`config.mk`:
```
export PLATFORM = ihp-sg13g2
export DESIGN_NAME = seg_display_arbiter
export DESIGN_NICKNAME = d
export VERILOG_FILES = /design/src/rtl/display_pkg.sv /design/src/rtl/seg_decoder.sv /design/src/rtl/seg_display_arbiter.sv
export SDC_FILE = /design/constraint.sdc
export NUM_CORES = 1
export LEC_CHECK = 0
export ABC_AREA = 1
export BUFFER_PORTS_ARGS = -buffer_cell sg13g2_buf_4
export CORE_MARGIN = 20
export CORE_UTILIZATION = 50
export DETAILED_ROUTE_END_ITERATION = 7
export PLACE_DENSITY = 0.74
export SLEW_MARGIN = 20
export SYNTH_ARGS = -nofsm -noshare
export SYNTH_HDL_FRONTEND = slang
export SYNTH_SLANG_ARGS = --single-unit
```
`constraint.sdc`:
```
create_clock -name clk -period 4.2 [get_ports clk]
set_input_delay 0.63 -clock clk [delete_from_list [all_inputs] [get_ports clk]]
set_output_delay 0.63 -clock clk [all_outputs]
set_load 0.005 [all_outputs]
```
`src/rtl/display_pkg.sv`:
```
// ---------------------------------------------------------------------------
// display_pkg
// Shared definitions for the seven-segment display path: segment codes for
// the active-high common-cathode tubes (bit 7 = segment a ... bit 1 = g,
// bit 0 = dp), special nibble codes the mode blocks may send, source
// indices on the request vector, and the arbiter state type with two small
// helpers.
// ---------------------------------------------------------------------------
package display_pkg;

  localparam logic [7:0] SEG_0     = 8'hFC;
  localparam logic [7:0] SEG_1     = 8'h60;
  localparam logic [7:0] SEG_2     = 8'hDA;
  localparam logic [7:0] SEG_3     = 8'hF2;
  localparam logic [7:0] SEG_4     = 8'h66;
  localparam logic [7:0] SEG_5     = 8'hB6;
  localparam logic [7:0] SEG_6     = 8'hBE;
  localparam logic [7:0] SEG_7     = 8'hE0;
  localparam logic [7:0] SEG_8     = 8'hFE;
  localparam logic [7:0] SEG_9     = 8'hE6;
  localparam logic [7:0] SEG_DASH  = 8'h02;
  localparam logic [7:0] SEG_BLANK = 8'h00;

  localparam logic [3:0] BCD_DASH  = 4'hA;
  localparam logic [3:0] BCD_BLANK = 4'hF;

  localparam int SRC_TIMER     = 0;
  localparam int SRC_COUNTDOWN = 1;
  localparam int SRC_ALERT     = 2;

  typedef enum logic [1:0] {
    ARB_IDLE = 2'd0,
    ARB_OWN0 = 2'd1,
    ARB_OWN1 = 2'd2,
    ARB_OWN2 = 2'd3
  } arbState_t;

  // Owner state for the highest-priority request currently raised, or IDLE
  // when nobody is asking.
  function automatic arbState_t highestReq(input logic [2:0] reqVec);
    if (reqVec[SRC_ALERT])          return ARB_OWN2;
    else if (reqVec[SRC_COUNTDOWN]) return ARB_OWN1;
    else if (reqVec[SRC_TIMER])     return ARB_OWN0;
    else                            return ARB_IDLE;
  endfunction

  // One-hot grant vector corresponding to an arbiter state.
  function automatic logic [2:0] grantOf(input arbState_t st);
    case (st)
      ARB_OWN0: return 3'b001;
      ARB_OWN1: return 3'b010;
      ARB_OWN2: return 3'b100;
      default:  return 3'b000;
    endcase
  endfunction

endpackage

```
`src/rtl/seg_decoder.sv`:
```
// ---------------------------------------------------------------------------
// seg_decoder
// Combinational BCD nibble to seven-segment code. 0-9 map to digits, the
// dash code lights only segment g, everything else is blank.
//   nibble_i   : 4-bit BCD/special code
//   segments_o : 8-bit segment pattern
// ---------------------------------------------------------------------------
module seg_decoder
  import display_pkg::*;
(
  input  logic [3:0] nibble_i,
  output logic [7:0] segments_o
);

  // Pure lookup; the default covers 4'hB..4'hF, including BCD_BLANK.
  always_comb begin
    segments_o = SEG_BLANK;
    case (nibble_i)
      4'd0:     segments_o = SEG_0;
      4'd1:     segments_o = SEG_1;
      4'd2:     segments_o = SEG_2;
      4'd3:     segments_o = SEG_3;
      4'd4:     segments_o = SEG_4;
      4'd5:     segments_o = SEG_5;
      4'd6:     segments_o = SEG_6;
      4'd7:     segments_o = SEG_7;
      4'd8:     segments_o = SEG_8;
      4'd9:     segments_o = SEG_9;
      BCD_DASH: segments_o = SEG_DASH;
      default:  segments_o = SEG_BLANK;
    endcase
  end

endmodule

```
`src/rtl/seg_display_arbiter.sv`:
```
// ---------------------------------------------------------------------------
// seg_display_arbiter
// Shares the 6-digit seven-segment display between the timer (req 0),
// countdown (req 1) and alert (req 2) sources. A fixed-priority arbiter with
// a minimum hold time picks the owner; this block also runs the digit scan
// and the BCD decode, so mode blocks only hand over BCD digits.
//   clk            : system clock
//   reset          : asynchronous, active-low
//   power_state    : 1 = on, 0 = synchronous clear of everything
//   req[2:0]       : request per source, bit 2 highest priority
//   digits0..2     : BCD digits per source, [23:20] leftmost
//   grant[2:0]     : one-hot current owner, 0 = none
//   tub_segments_1 : segment bus for digits 0-3
//   tub_segments_2 : segment bus for digits 4-5
//   tub_select     : one-hot digit enable, 6'b100000 = digit 0
// ---------------------------------------------------------------------------
module seg_display_arbiter
  import display_pkg::*;
#(
  parameter int SCAN_DIV    = 20000,
  parameter int HOLD_CYCLES = 100000000
) (
  input  logic        clk,
  input  logic        reset,
  input  logic        power_state,
  input  logic [2:0]  req,
  input  logic [23:0] digits0,
  input  logic [23:0] digits1,
  input  logic [23:0] digits2,
  output logic [2:0]  grant,
  output logic [7:0]  tub_segments_1,
  output logic [7:0]  tub_segments_2,
  output logic [5:0]  tub_select
);

  localparam int SCAN_W = (SCAN_DIV > 1) ? $clog2(SCAN_DIV) : 1;
  localparam int HOLD_W = (HOLD_CYCLES > 1) ? $clog2(HOLD_CYCLES) : 1;
  localparam logic [SCAN_W-1:0] SCAN_LAST = SCAN_W'(SCAN_DIV - 1);
  localparam logic [HOLD_W-1:0] HOLD_LOAD = HOLD_W'(HOLD_CYCLES - 1);

  arbState_t         state_q, state_d;
  logic [2:0]        grant_q, grant_d;
  logic [HOLD_W-1:0] holdCnt_q, holdCnt_d;
  logic [SCAN_W-1:0] scanCount_q, scanCount_d;
  logic [2:0]        scanIndex_q, scanIndex_d;
  logic [7:0]        seg1_q, seg1_d, seg2_q, seg2_d;
  logic [5:0]        tubSel_q, tubSel_d;

  logic              scanTick;
  logic [2:0]        aboveMask;
  logic [23:0]       srcDigits;
  logic [3:0]        slotNibble;
  logic [7:0]        slotSegments;

  assign scanTick = (scanCount_q == SCAN_LAST);

  // Requests strictly above the current owner. For owner 0 this is 3'b110,
  // owner 1 gives 3'b100, owner 2 (or idle, which never uses it) gives 0.
  assign aboveMask = ~((grant_q << 1) - 3'd1);

  // Grant arbitration: alert preempts at once, a dropped request releases at
  // once, and a higher-priority waiter only takes over after the hold time.
  always_comb begin
    state_d   = state_q;
    holdCnt_d = holdCnt_q;
    if (!power_state) begin
      state_d   = ARB_IDLE;
      holdCnt_d = '0;
    end else if (state_q == ARB_IDLE) begin
      if (|req) begin
        state_d   = highestReq(req);
        holdCnt_d = HOLD_LOAD;
      end
    end else if (req[SRC_ALERT] && state_q != ARB_OWN2) begin
      state_d   = ARB_OWN2;
      holdCnt_d = HOLD_LOAD;
    end else if ((req & grant_q) == 3'b000) begin
      state_d   = highestReq(req);
      holdCnt_d = (|req) ? HOLD_LOAD : '0;
    end else if (holdCnt_q == '0 && (req & aboveMask) != 3'b000) begin
      state_d   = highestReq(req);
      holdCnt_d = HOLD_LOAD;
    end else if (holdCnt_q != '0) begin
      holdCnt_d = holdCnt_q - HOLD_W'(1);
    end
    grant_d = grantOf(state_d);
  end

  // The owner sampled at a scan tick picks the digit source for the whole
  // slot, so a grant change mid-slot never tears the digit being shown.
  always_comb begin
    srcDigits = '0;
    case (grant_q)
      3'b001:  srcDigits = digits0;
      3'b010:  srcDigits = digits1;
      3'b100:  srcDigits = digits2;
      default: srcDigits = '0;
    endcase
    case (scanIndex_q)
      3'd0:    slotNibble = srcDigits[23:20];
      3'd1:    slotNibble = srcDigits[19:16];
      3'd2:    slotNibble = srcDigits[15:12];
      3'd3:    slotNibble = srcDigits[11:8];
      3'd4:    slotNibble = srcDigits[7:4];
      default: slotNibble = srcDigits[3:0];
    endcase
  end

  seg_decoder u_decoder (
    .nibble_i   (slotNibble),
    .segments_o (slotSegments)
  );

  // Scan divider and output registers: outputs load only on the tick edge,
  // with the slot's digit routed to the bus that wires to that tube group.
  always_comb begin
    scanCount_d = scanCount_q + SCAN_W'(1);
    scanIndex_d = scanIndex_q;
    seg1_d      = seg1_q;
    seg2_d      = seg2_q;
    tubSel_d    = tubSel_q;
    if (!power_state) begin
      scanCount_d = '0;
      scanIndex_d = '0;
      seg1_d      = '0;
      seg2_d      = '0;
      tubSel_d    = '0;
    end else if (scanTick) begin
      scanCount_d = '0;
      scanIndex_d = (scanIndex_q == 3'd5) ? 3'd0 : scanIndex_q + 3'd1;
      tubSel_d    = 6'b100000 >> scanIndex_q;
      seg1_d      = '0;
      seg2_d      = '0;
      if (grant_q != 3'b000) begin
        if (scanIndex_q < 3'd4) seg1_d = slotSegments;
        else                    seg2_d = slotSegments;
      end
    end
  end

  // All state clears asynchronously so the tubes go dark the moment reset
  // is asserted, and the scan restarts from digit 0.
  always_ff @(posedge clk or negedge reset) begin
    if (!reset) begin
      state_q     <= ARB_IDLE;
      grant_q     <= '0;
      holdCnt_q   <= '0;
      scanCount_q <= '0;
      scanIndex_q <= '0;
      seg1_q      <= '0;
      seg2_q      <= '0;
      tubSel_q    <= '0;
    end else begin
      state_q     <= state_d;
      grant_q     <= grant_d;
      holdCnt_q   <= holdCnt_d;
      scanCount_q <= scanCount_d;
      scanIndex_q <= scanIndex_d;
      seg1_q      <= seg1_d;
      seg2_q      <= seg2_d;
      tubSel_q    <= tubSel_d;
    end
  end

  assign grant          = grant_q;
  assign tub_segments_1 = seg1_q;
  assign tub_segments_2 = seg2_q;
  assign tub_select     = tubSel_q;

endmodule

```
==> metrics.txt, run 1 <==
outcome finished with violations; violated checks fanout limit; post-detailed-placement half-perimeter wirelength between 10,000 and 15,000 µm; clk slew on worst S/H paths ~30 ps; Starting DRT DRC Count around 240; max cap viols 0; Primary FF master, synth dfrbpq_1; IO Count between 100 and 150; Routed WL per cell approximately 23 µm; CTS buffer count 17; die width approximately 170 µm; Syn Area/Cell roughly 13 µm²; Tcrit/Tclk final 55.9%; final instance count without filler cells approximately 780; GRT Total Usage between 8 and 9%; worst vdd ir 2.87 mV; Arr. time, crit path about 2600 ps; Hold WC Path Type reg2reg; Worst slew margin between 80% and 90%; share of cells above drive strength 1 19.7%; Place WS roughly 1900 ps; Final Skew about 8 ps; area of the mapped netlist 8160 µm²; first-pass GRT wire length 29,200 µm; clk root buf buf_4; Post-CTS Resized 0; most frequent cells in the layout nand2_1, buf_4, inv_1; Initial Util 51.4%; register area share after synthesis approximately 42%; Worst setup EP type flop; Lkg Pwr approximately 430 nW; synthesis-to-layout area growth 23.0%; worst-path fanout max 8; Hold-fix buffers, CTS 0; final worst slack approximately 1900 ps; Final ANT Viol Nets 0; commonest non-fill, non-tap cell in the layout nand2_1; unrepaired setup endpoints after global routing false; routed length on Metal3 ~7100 µm; largest net degree at the start of global routing 17; htree depth 4; row cnt 33; Worst Reg-to-Reg Cells 13; Pwr per Cell Area about 200 nW/µm²; # setup viols final 0; clock tree buffer depth 2; Tmin final 2350 ps; largest family of logic cells by synthesized area simple AND/OR/NAND/NOR gates; DP Cell Count ~750; IO Port Bufs 100; max-slew violation count 0; reg-to-reg endpoint holdCnt_q[19]; Post-Route Setup TNS 0 ps; antenna cells 0; Core Region between 15,000 and 20,000 µm²; Max Freq ~0.43 GHz; post-synthesis simple-gate area fraction 34.6%; DRT Pass-1 Iters 4; Placed Area between 9000 and 10,000 µm²; FILL cells around 860; total die area about 28,000 µm²; tapcell count 0; number of distinct library cells after synthesis 31; Worst EP required ~4400 ps; crit path kind reg2reg; number of global-route vias before repair ~4,500; YS warnings 1; Final Hold Viols 0; crit path launch type flop; final net count between 800 and 900; Worst-Margin Slew between 400 and 500 ps; Metal2 wire length ~10,000 µm; WL Metal4 about 370 µm; post-CTS setup buffer count 0; post-synthesis mux area share 0%; Worst-Skew Late Latency between 300 and 400 ps; hold depth 1; largest cells by area after synthesis dfrbpq_1, nand2_1, o21ai_1; via/cell ratio approximately 5.7; die height between 150 and 200 µm; number of antenna violations at the first check in global routing 0; compound-cell area share of the yosys netlist between 10% and 20%; Max Used Layer Metal4; DR DRC count 0; Reg2Reg Setup Slack roughly 1900 ps; pins over their fanout limit 1; Hold Path End scanCount_q[0]; Syn Inst Count roughly 640; Routed WL 17,800 µm; XOR/XNOR share of the synthesized area less than 1%; clk sinks 70; GRT overflow 0; Vias about 4,400; Worst Setup SP holdCnt_q[0]; #FFs+latches synth 70; final instance area between 10,000 and 15,000 µm²; Synth top area share approximately 42%; Worst R2R Start holdCnt_q[0]; HP Start scanCount_q[0]; area leader, netlist dfrbpq_1; RePlAce Congestion 0.509; CTS tree done
cell families after synthesis:
logic type / Yosys count
other cells: 1
simple gates: 351
xor+xnor: 4
flops: 70
buf+inv: 99
compound gates: 110
stage by stage:
step                hold slack (ps)  utilization (%)  power [mW]
floorplan                       246                -        1.39
global placement                255             60.4        1.54
detailed placement              264             60.4        1.55
CTS                             274             63.2        2.04
global route                    297             63.2        2.15
finish                          274             63.2        2.04
cell type report:
type	count	area [µm²]	area share [%]
multi-input combinational	465	3990	39.8
sequential	70	3430	34.2
clock inverter	10	54.4	0.542
timing repair buffer	137	1720	17.1
clock buffer	17	392	3.91
tie	2	14.5	0.145
inverter	77	434	4.32
worst max-delay path by stage:
stage / cells past startpoint / slack [ps] / endpoint
after detailed placement: 13 / 1910 / holdCnt_q[19]
after CTS: 13 / 1890 / holdCnt_q[19]
after floorplan: 9 / 2450 / holdCnt_q[6]
after global placement: 13 / 2020 / holdCnt_q[19]
after global routing: 13 / 1570 / holdCnt_q[19]
final: 13 / 1850 / holdCnt_q[19]
sequential cells by signal (all words and copies together) (netlist names):
name            count
state_q             2
scanCount_q        15
grant               3
tub_select          6
holdCnt_q          27
tub_segments_1      7
scanIndex_q         3
tub_segments_2      7
cells in the mapped netlist (2+ instances only):
cell and instances:
nor3_2 3, nand2b_1 7, buf_16 3, a21o_1 10
a21oi_1 28, nand2_1 187, a21oi_2 13, xnor2_1 4
a22oi_1 2, nand4_1 5, nor2b_1 4, nor2_2 5
inv_1 75, and2_1 3, nand3_1 36, nor2_1 60
o21ai_1 57, buf_1 14, dfrbpq_1 70, nand2_2 8
nor3_1 26, nor2b_2 3, buf_2 4
critical path: stages, from the launching register on:
cell and delay (ps):
dfrbpq_1 220, nor2_2 100, nand4_1 230, nor3_2 200
nand4_1 320, nor3_2 160, nand2_1 120, nor4_2 120
nor2b_2 150, inv_8 40, buf_1 210, buf_1 230
nand2_1 90, nand2_1 50
power breakdown:
part | switching [mW] | total [mW] | internal [mW]
clock | 0.192 | 0.486 | 0.294
sequential | 0.0352 | 1.01 | 0.978
combinational | 0.335 | 0.537 | 0.203
total | 0.562 | 2.04 | 1.47
per-layer routing:
metal / vias to the layer above / global-route usage, %
Metal1: 2356 / -
Metal2: 2005 / 24.9
Metal3: 74 / 12.4
Metal4: 0 / 0.0485
Metal5: - / 0
Note: power is estimated with default switching activity, not from simulation.
==> run 2, diff against run 1 <==
--- a/config.mk
+++ b/config.mk
@@ -10,7 +10,7 @@
 export CORE_MARGIN = 20
 export CORE_UTILIZATION = 50
 export DETAILED_ROUTE_END_ITERATION = 7
-export PLACE_DENSITY = 0.74
+export PLACE_DENSITY = 0.77
 export SLEW_MARGIN = 20
 export SYNTH_ARGS = -nofsm -noshare
 export SYNTH_HDL_FRONTEND = slang
==> constraint.sdc (replaced) <==
create_clock -name clk -period 2 [get_ports clk]
set_input_delay 0.3 -clock clk [delete_from_list [all_inputs] [get_ports clk]]
set_output_delay 0.3 -clock clk [all_outputs]
set_load 0.005 [all_outputs]
==> run 2 against run 1 <==
The flow still finishes with violations (fanout limit). Count of clock-buffer cells in the layout is the same. Clock power rose by 110%. Cell area rose by 0.67%. Critical endpoint is now tub_segments_2[4]. Largest cell class unchanged.
==> metrics.txt, run 2 (synthesis gave the netlist of run 1 again) <==
outcome finished with violations; violated checks fanout limit; post-detailed-placement half-perimeter wirelength 15,100 µm (+2.7%); worst vdd ir 7.72 mV (+170%); Worst setup EP type flop; Routed WL 18,200 µm (+1.8%); row cnt 33 (unchanged); Pwr per Cell Area 425 nW/µm² (+110%); Post-Route Setup TNS 0 ps (unchanged); CTS tree done; IO Port Bufs 100 (unchanged); CTS buffer count 17 (unchanged); Initial Util 51.4% (unchanged); crit path launch type flop; clk root buf buf_4; Net Sw Power 1.18 mW (+110%); WL Metal4 862 µm (+130%); pins over their fanout limit 1 (unchanged); Routed WL per cell 23.1 µm (+0.86%); Worst-Skew Late Latency 330 ps (about the same); Final Skew 4.67 ps (-3.38 ps); CP cell instances inv_1, nor3_1, buf_1, buf_1, nand2_1, nand3_1, a22oi_1, nand2_1, nand3_1, a21oi_1, nand2b_1, nand2_1, nand2_1; Metal2 wire length 10,200 µm (-1.6%); Vias 4,542 (+2.4%); synthesis-to-layout area growth 23.8%; Worst path most repeated cell nand2_1; DRT Pass-1 Iters 4 (unchanged); commonest non-fill, non-tap cell in the layout nand2_1; first-pass GRT wire length 29,400 µm (+0.79%); Biggest register holdCnt_q; Final ANT Viol Nets 0 (unchanged); Hold WC Path Type in2reg; biggest regs holdCnt_q: 27 flops, scanCount_q: 15 flops; Crit path max-delay family simple AND/OR/NAND/NOR gates; CP max stage delay 250 ps (-70 ps); internal power 3.11 mW (+110%); number of antenna violations at the first check in global routing 0 (unchanged); max FFs per register 27 (unchanged); Seq pwr share 49.7% (about the same); Worst EP required 2210 ps (-2210 ps); crit path kind reg2reg; crit path max-delay cell type dfrbpq_1; max-slew violation count 0 (unchanged); unrepaired setup endpoints after global routing false; Core Region 15,900 µm² (unchanged); Max Used Layer Metal4; DP Cell Count 758 (+0.93%); clk slew on worst S/H paths 30 ps (about the same); DR DRC count 0 (unchanged); Starting DRT DRC Count 248 (+1.6%); via/cell ratio 5.79 (+1.5%); final net count 855 (+0.83%); total die area 28,100 µm² (unchanged); clock tree buffer depth 2 (unchanged); CP bufs+invs 3 (unchanged); tapcell count 0 (unchanged); RePlAce Congestion 0.497 (-2.4%); most frequent cells in the layout nand2_1, buf_4, inv_1; number of global-route vias before repair 4,524 (-0.18%); worst-path fanout max 7 (-1); IO Count 103 (unchanged); final instance count without filler cells 785 (+0.90%); max cap viols 0 (unchanged); clk sinks 70 (unchanged); Final Hold Viols 0 (unchanged); die height 168 µm (unchanged); Max Freq 0.541 GHz (+27%); GRT Total Usage 9.02% (+0.070 points); Worst slew margin 82.0% (-0.71 points); Tmin final 1850 ps (-499 ps); htree depth 4 (unchanged); combinational share of power 26.6% (+0.2 points); largest net degree at the start of global routing 17 (unchanged); # setup viols final 0 (unchanged); Tcrit/Tclk final 92.5% (+37 points); routed length on Metal3 7070 µm (-0.13%); share of cells above drive strength 1 20.3% (+0.59 points); Arr. time, crit path 2060 ps (-510 ps); antenna cells 0 (unchanged); Lkg Pwr 425 nW (about the same); Clock power frac 23.7% (-0.2 points); GRT overflow 0 (unchanged); die width 168 µm (unchanged); switching portion of total power 27.5% (-0.050 points); post-CTS setup buffer count 0 (unchanged); Worst-Margin Slew 452 ps (+17.9 ps)
-- run 2: final timing paths --
check / startpoint / endpoint / slack [ps] / cells past startpoint
worst max-delay path: grant[2] / tub_segments_2[4] / 150 / 13
worst min-delay path: power_state / scanCount_q[12] / 150 / 3
worst max register to register: grant[2] / tub_segments_2[4] / 150 / 13
worst min register to register: scanCount_q[0] / scanCount_q[0] / 270 / 1
max in group asynchronous: reset / holdCnt_q[23] / 1290 / 3
min in group asynchronous: reset / holdCnt_q[16] / 350 / 2
-- run 2: area by class of cell --
| type | count | area (µm²) |
|---|---|---|
| Fill cell | 838 | 5760 |
| Multi-Input combinational cell | 465 | 4000 |
| Sequential cell | 70 | 3430 |
| Timing Repair Buffer | 144 | 1780 |
| Inverter | 77 | 434 |
| Clock buffer | 17 | 392 |
| Clock inverter | 10 | 54.4 |
| Tie cell | 2 | 14.5 |
-- run 2: per-layer routing --
layer / vias up / track usage [%]
Metal2: 2028 / 25.3
Metal5: - / 0
Metal3: 135 / 12.4
Metal4: 0 / 0.0323
Metal1: 2379 / -
-- run 2: power by group through the flow --
stage / sequential, mW / clock [mW] / combinational (mW)
2_1_floorplan: 2.12 / 0 / 0.795
3_3_place_gp: 2.14 / 0 / 1.09
6_report: 2.13 / 1.02 / 1.14
5_1_grt: 2.14 / 1.09 / 1.28
4_1_cts: 2.13 / 1.04 / 1.13
3_5_place_dp: 2.15 / 0 / 1.13
-- run 2: metrics by stage --
| step | hold slack [ps] | area (µm²) | setup slack (ps) | total power [mW] | util, % |
|---|---|---|---|---|---|
| final | 151 | 10100 | 150 | 4.29 | 63.7 |
| after detailed placement | 261 | 9650 | 118 | 3.28 | 60.8 |
| after CTS | 138 | 10100 | 94.6 | 4.30 | 63.6 |
| after global routing | 137 | 10100 | 9.03 | 4.51 | 63.7 |
| after floorplan | 246 | 8170 | 418 | 2.92 | - |
| after global placement | 257 | 9650 | 280 | 3.23 | 60.8 |
-- run 2: repair_timing --
item	4_1_cts	5_1_grt
setup endpoints to repair	0	9
hold buffers	0	0
resized for setup	0	1
-- run 2: tightest hold or removal path: stages --
cell and delay [ps]:
buf_4 70, o21ai_1 40, nor2_1 30
==> run 3, diff against run 2 <==
--- a/config.mk
+++ b/config.mk
@@ -5,8 +5,8 @@
 export SDC_FILE = /design/constraint.sdc
 export NUM_CORES = 1
 export LEC_CHECK = 0
-export ABC_AREA = 1
 export BUFFER_PORTS_ARGS = -buffer_cell sg13g2_buf_4
+export CORE_ASPECT_RATIO = 0.5
 export CORE_MARGIN = 20
 export CORE_UTILIZATION = 50
 export DETAILED_ROUTE_END_ITERATION = 7
==> run 3 against run 2 <==
The flow still finishes with violations (fanout limit). Fmax grew 2.7%. Cell area grew 4.8%. Core utilization grew 3.3 points. Register-to-register slack gained 50 ps. Largest power group unchanged. Clock skew grew 2.3 ps. Die area grew 3.5%. Clock power grew 68%. Largest cell class unchanged. First-iteration DRC count grew 49%. Critical path type unchanged. Highest routed layer is now Metal5. Power shrank 3.6%. Flip-flop and latch count is the same.
==> metrics.txt, run 3 <==
outcome finished with violations; violated checks fanout limit; Post-Route Setup TNS 0 ps (unchanged); Worst Reg-to-Reg Cells 10 (-3); clock tree buffer depth 2 (unchanged); Place WS 145 ps (+27.2 ps); CTS buffer count 17 (unchanged); clk root buf buf_8; Biggest register holdCnt_q; RePlAce Congestion 0.497 (-0.10%); Arr. time, crit path 1950 ps (-110 ps); register area share after synthesis 41.3% (-0.69 points); pins over their fanout limit 1 (unchanged); max cap viols 0 (unchanged); crit path kind reg2reg; Worst EP required 2150 ps (-60 ps); reg-to-reg endpoint tub_segments_1[7]; Hold WC Path Type in2async; #FFs+latches synth 70 (unchanged); number of antenna violations at the first check in global routing 0 (unchanged); post-synthesis mux area share 0.219% (+0.22 points); total die area 29,100 µm² (+3.5%); unrepaired setup endpoints after global routing false; Worst-Margin Slew 325 ps (-127 ps); Routed WL 19,100 µm (+5.5%); Pwr per Cell Area 390 nW/µm² (-8.1%); Final Skew 6.99 ps (+2.31 ps); crit path max-delay cell type nand4_1; Initial Util 52.4% (+1.0 points); DRT Pass-1 Iters 5 (+1); tapcell count 0 (unchanged); htree depth 4 (unchanged); Lkg Pwr 403 nW (-5.3%); post-detailed-placement half-perimeter wirelength 15,300 µm (+1.7%); via/cell ratio 6.33 (+9.4%); area leader, netlist dfrbpq_1; # setup viols final 0 (unchanged); final instance area 10,600 µm² (+4.8%); largest family of logic cells by synthesized area simple AND/OR/NAND/NOR gates; row cnt 23 (-30%); clk slew on worst S/H paths 30 ps (about the same); CP cell instances buf_1, buf_1, nand3b_1, o21ai_1, a221oi_1, or4_1, nand4_1, nor2_2, a22oi_1, o21ai_1; Syn Area/Cell 14.1 µm² (+9.4%); die height 131 µm (-22%); Routed WL per cell 26.1 µm (+13%); IO Count 103 (unchanged); Hold-fix buffers, CTS 0 (unchanged); dominant cell by count in the synthesized netlist o21ai_1; Worst R2R Start grant[2]; Core Region 15,800 µm² (-0.32%); Worst-Skew Late Latency 290 ps (-40 ps); CP endpoint tub_segments_1[7]; worst vdd ir 14.1 mV (+83%); Starting DRT DRC Count 369 (+49%); final worst slack 198 ps (+47.9 ps); crit path launch type flop; Max Freq 0.555 GHz (+2.7%); max FFs per register 27 (unchanged); Placed Area 9750 µm² (+1.1%); Util after Layout 67.0% (+3.3 points); compound-cell area share of the yosys netlist 21.2% (+7.6 points); FILL cells 793 (-5.4%); XOR/XNOR share of the synthesized area 2.80% (+2.1 points); Tmin final 1800 ps (-47.9 ps); share of cells above drive strength 1 18.3% (-2.0 points); CP max stage delay 300 ps (+50 ps); area of the mapped netlist 8300 µm² (+1.7%); Synth top area share 41.3% (-0.69 points); Tcrit/Tclk final 90.1% (-2.4 points); Worst Setup SP grant[2]; number of distinct library cells after synthesis 37 (+19%); final net count 803 (-6.1%); Crit path max-delay family simple AND/OR/NAND/NOR gates; synth cell count leaders o21ai_1, dfrbpq_1, nand2_1; clk sinks 70 (unchanged); number of global-route vias before repair 4,619 (+2.1%); Syn Inst Count 590 (-7.1%); commonest non-fill, non-tap cell in the layout buf_4; CP bufs+invs 2 (-1); first-pass GRT wire length 30,000 µm (+2.1%); biggest regs holdCnt_q: 27 flops, scanCount_q: 15 flops; Final Hold Viols 0 (unchanged); synthesis-to-layout area growth 27.7%; IO Port Bufs 100 (unchanged); Worst setup EP type flop; Vias 4,641 (+2.2%); CTS tree done; max-slew violation count 0 (unchanged); Primary FF master, synth dfrbpq_1; DR DRC count 0 (unchanged); Crit. path cell count 10 (-3); die width 222 µm (+32%); GRT Total Usage 8.77% (-0.25 points); post-synthesis simple-gate area fraction 26.4% (-8.2 points); Worst slew margin 87.0% (+5.1 points); YS warnings 1 (unchanged); largest cells by area after synthesis dfrbpq_1, o21ai_1, nand2_1; worst-path fanout max 8 (+1); antenna cells 0 (unchanged); most frequent cells in the layout buf_4, o21ai_1, dfrbpq_1; largest net degree at the start of global routing 17 (unchanged); GRT overflow 0 (unchanged); Final ANT Viol Nets 0 (unchanged); Reg2Reg Setup Slack 200 ps (+50 ps)
==> run 3: cell types whose count changed in the layout (fill, tap and decap cells not counted), sizes merged, moves of 14 or more <==
cell    before  now
a221oi       0   15
a22oi        2   23
and2         3   17
buf        161  179
inv         87   48
nand2      195   63
nand3b       0   14
nor3        29   10
o21ai       57   80
==> run 3: routing by layer <==
metal   part of all wire (%)  global-route usage (%)  up-vias  wire, µm
Metal5                  0.13                       0        -        24
Metal4                   4.6                   0.241        2       884
Metal3                    37                    11.9      123      7070
Metal1                     -                       -     2386         -
Metal2                    58                    24.3     2130     11200
==> run 3: where the power goes <==
part | total (mW) | switching (mW) | internal, mW
registers | 1.98 | 0.0331 | 1.95
clock network | 1.71 | 0.497 | 1.21
logic | 0.445 | 0.244 | 0.202
==> run 3: cell families (layout without fill, tap and decap cells) <==
| logic type | after synthesis | count (layout) |
|---|---|---|
| AND/OR/NAND/NOR | 243 | 243 |
| other | 1 | 2 |
| XOR/XNOR | 16 | 16 |
| multiplexers | 1 | 1 |
| AO/OA/AOI/OAI | 174 | 174 |
| flip-flops | 70 | 70 |
| buffers and inverters | 85 | 227 |
==> run 3: how the worst min path moves through the flow <==
stage	end	start	slack [ps]	depth (start not counted)
finish	tub_select[0]	reset	230	1
global route	tub_select[0]	reset	220	1
CTS	tub_select[0]	reset	220	1
detailed placement	holdCnt_q[17]	holdCnt_q[17]	280	2
global placement	holdCnt_q[17]	holdCnt_q[17]	280	2
floorplan	holdCnt_q[17]	holdCnt_q[17]	260	2
==> run 3: final cells by class <==
type | instances | area, µm² | share of cell area, %
Clock buffer | 17 | 749 | 7.07
Clock inverter | 10 | 54.4 | 0.514
Inverter | 38 | 212 | 2.00
Multi-Input combinational cell | 434 | 4220 | 39.8
Sequential cell | 70 | 3430 | 32.4
Tie cell | 2 | 14.5 | 0.137
Timing Repair Buffer | 162 | 1920 | 18.1
==> run 3: what timing repair did <==
item                                    4_1_cts  5_1_grt
setup buffers                                 0        3
resized for setup                             0        2
endpoints found under the setup margin        0        8
==> run 3: through the flow <==
step	hold WS, ps	power [mW]	std cells
floorplan	263	2.26	591
global placement	275	2.42	703
detailed placement	282	2.43	703
CTS	220	4.15	730
global route	219	4.26	733
finish	232	4.14	733
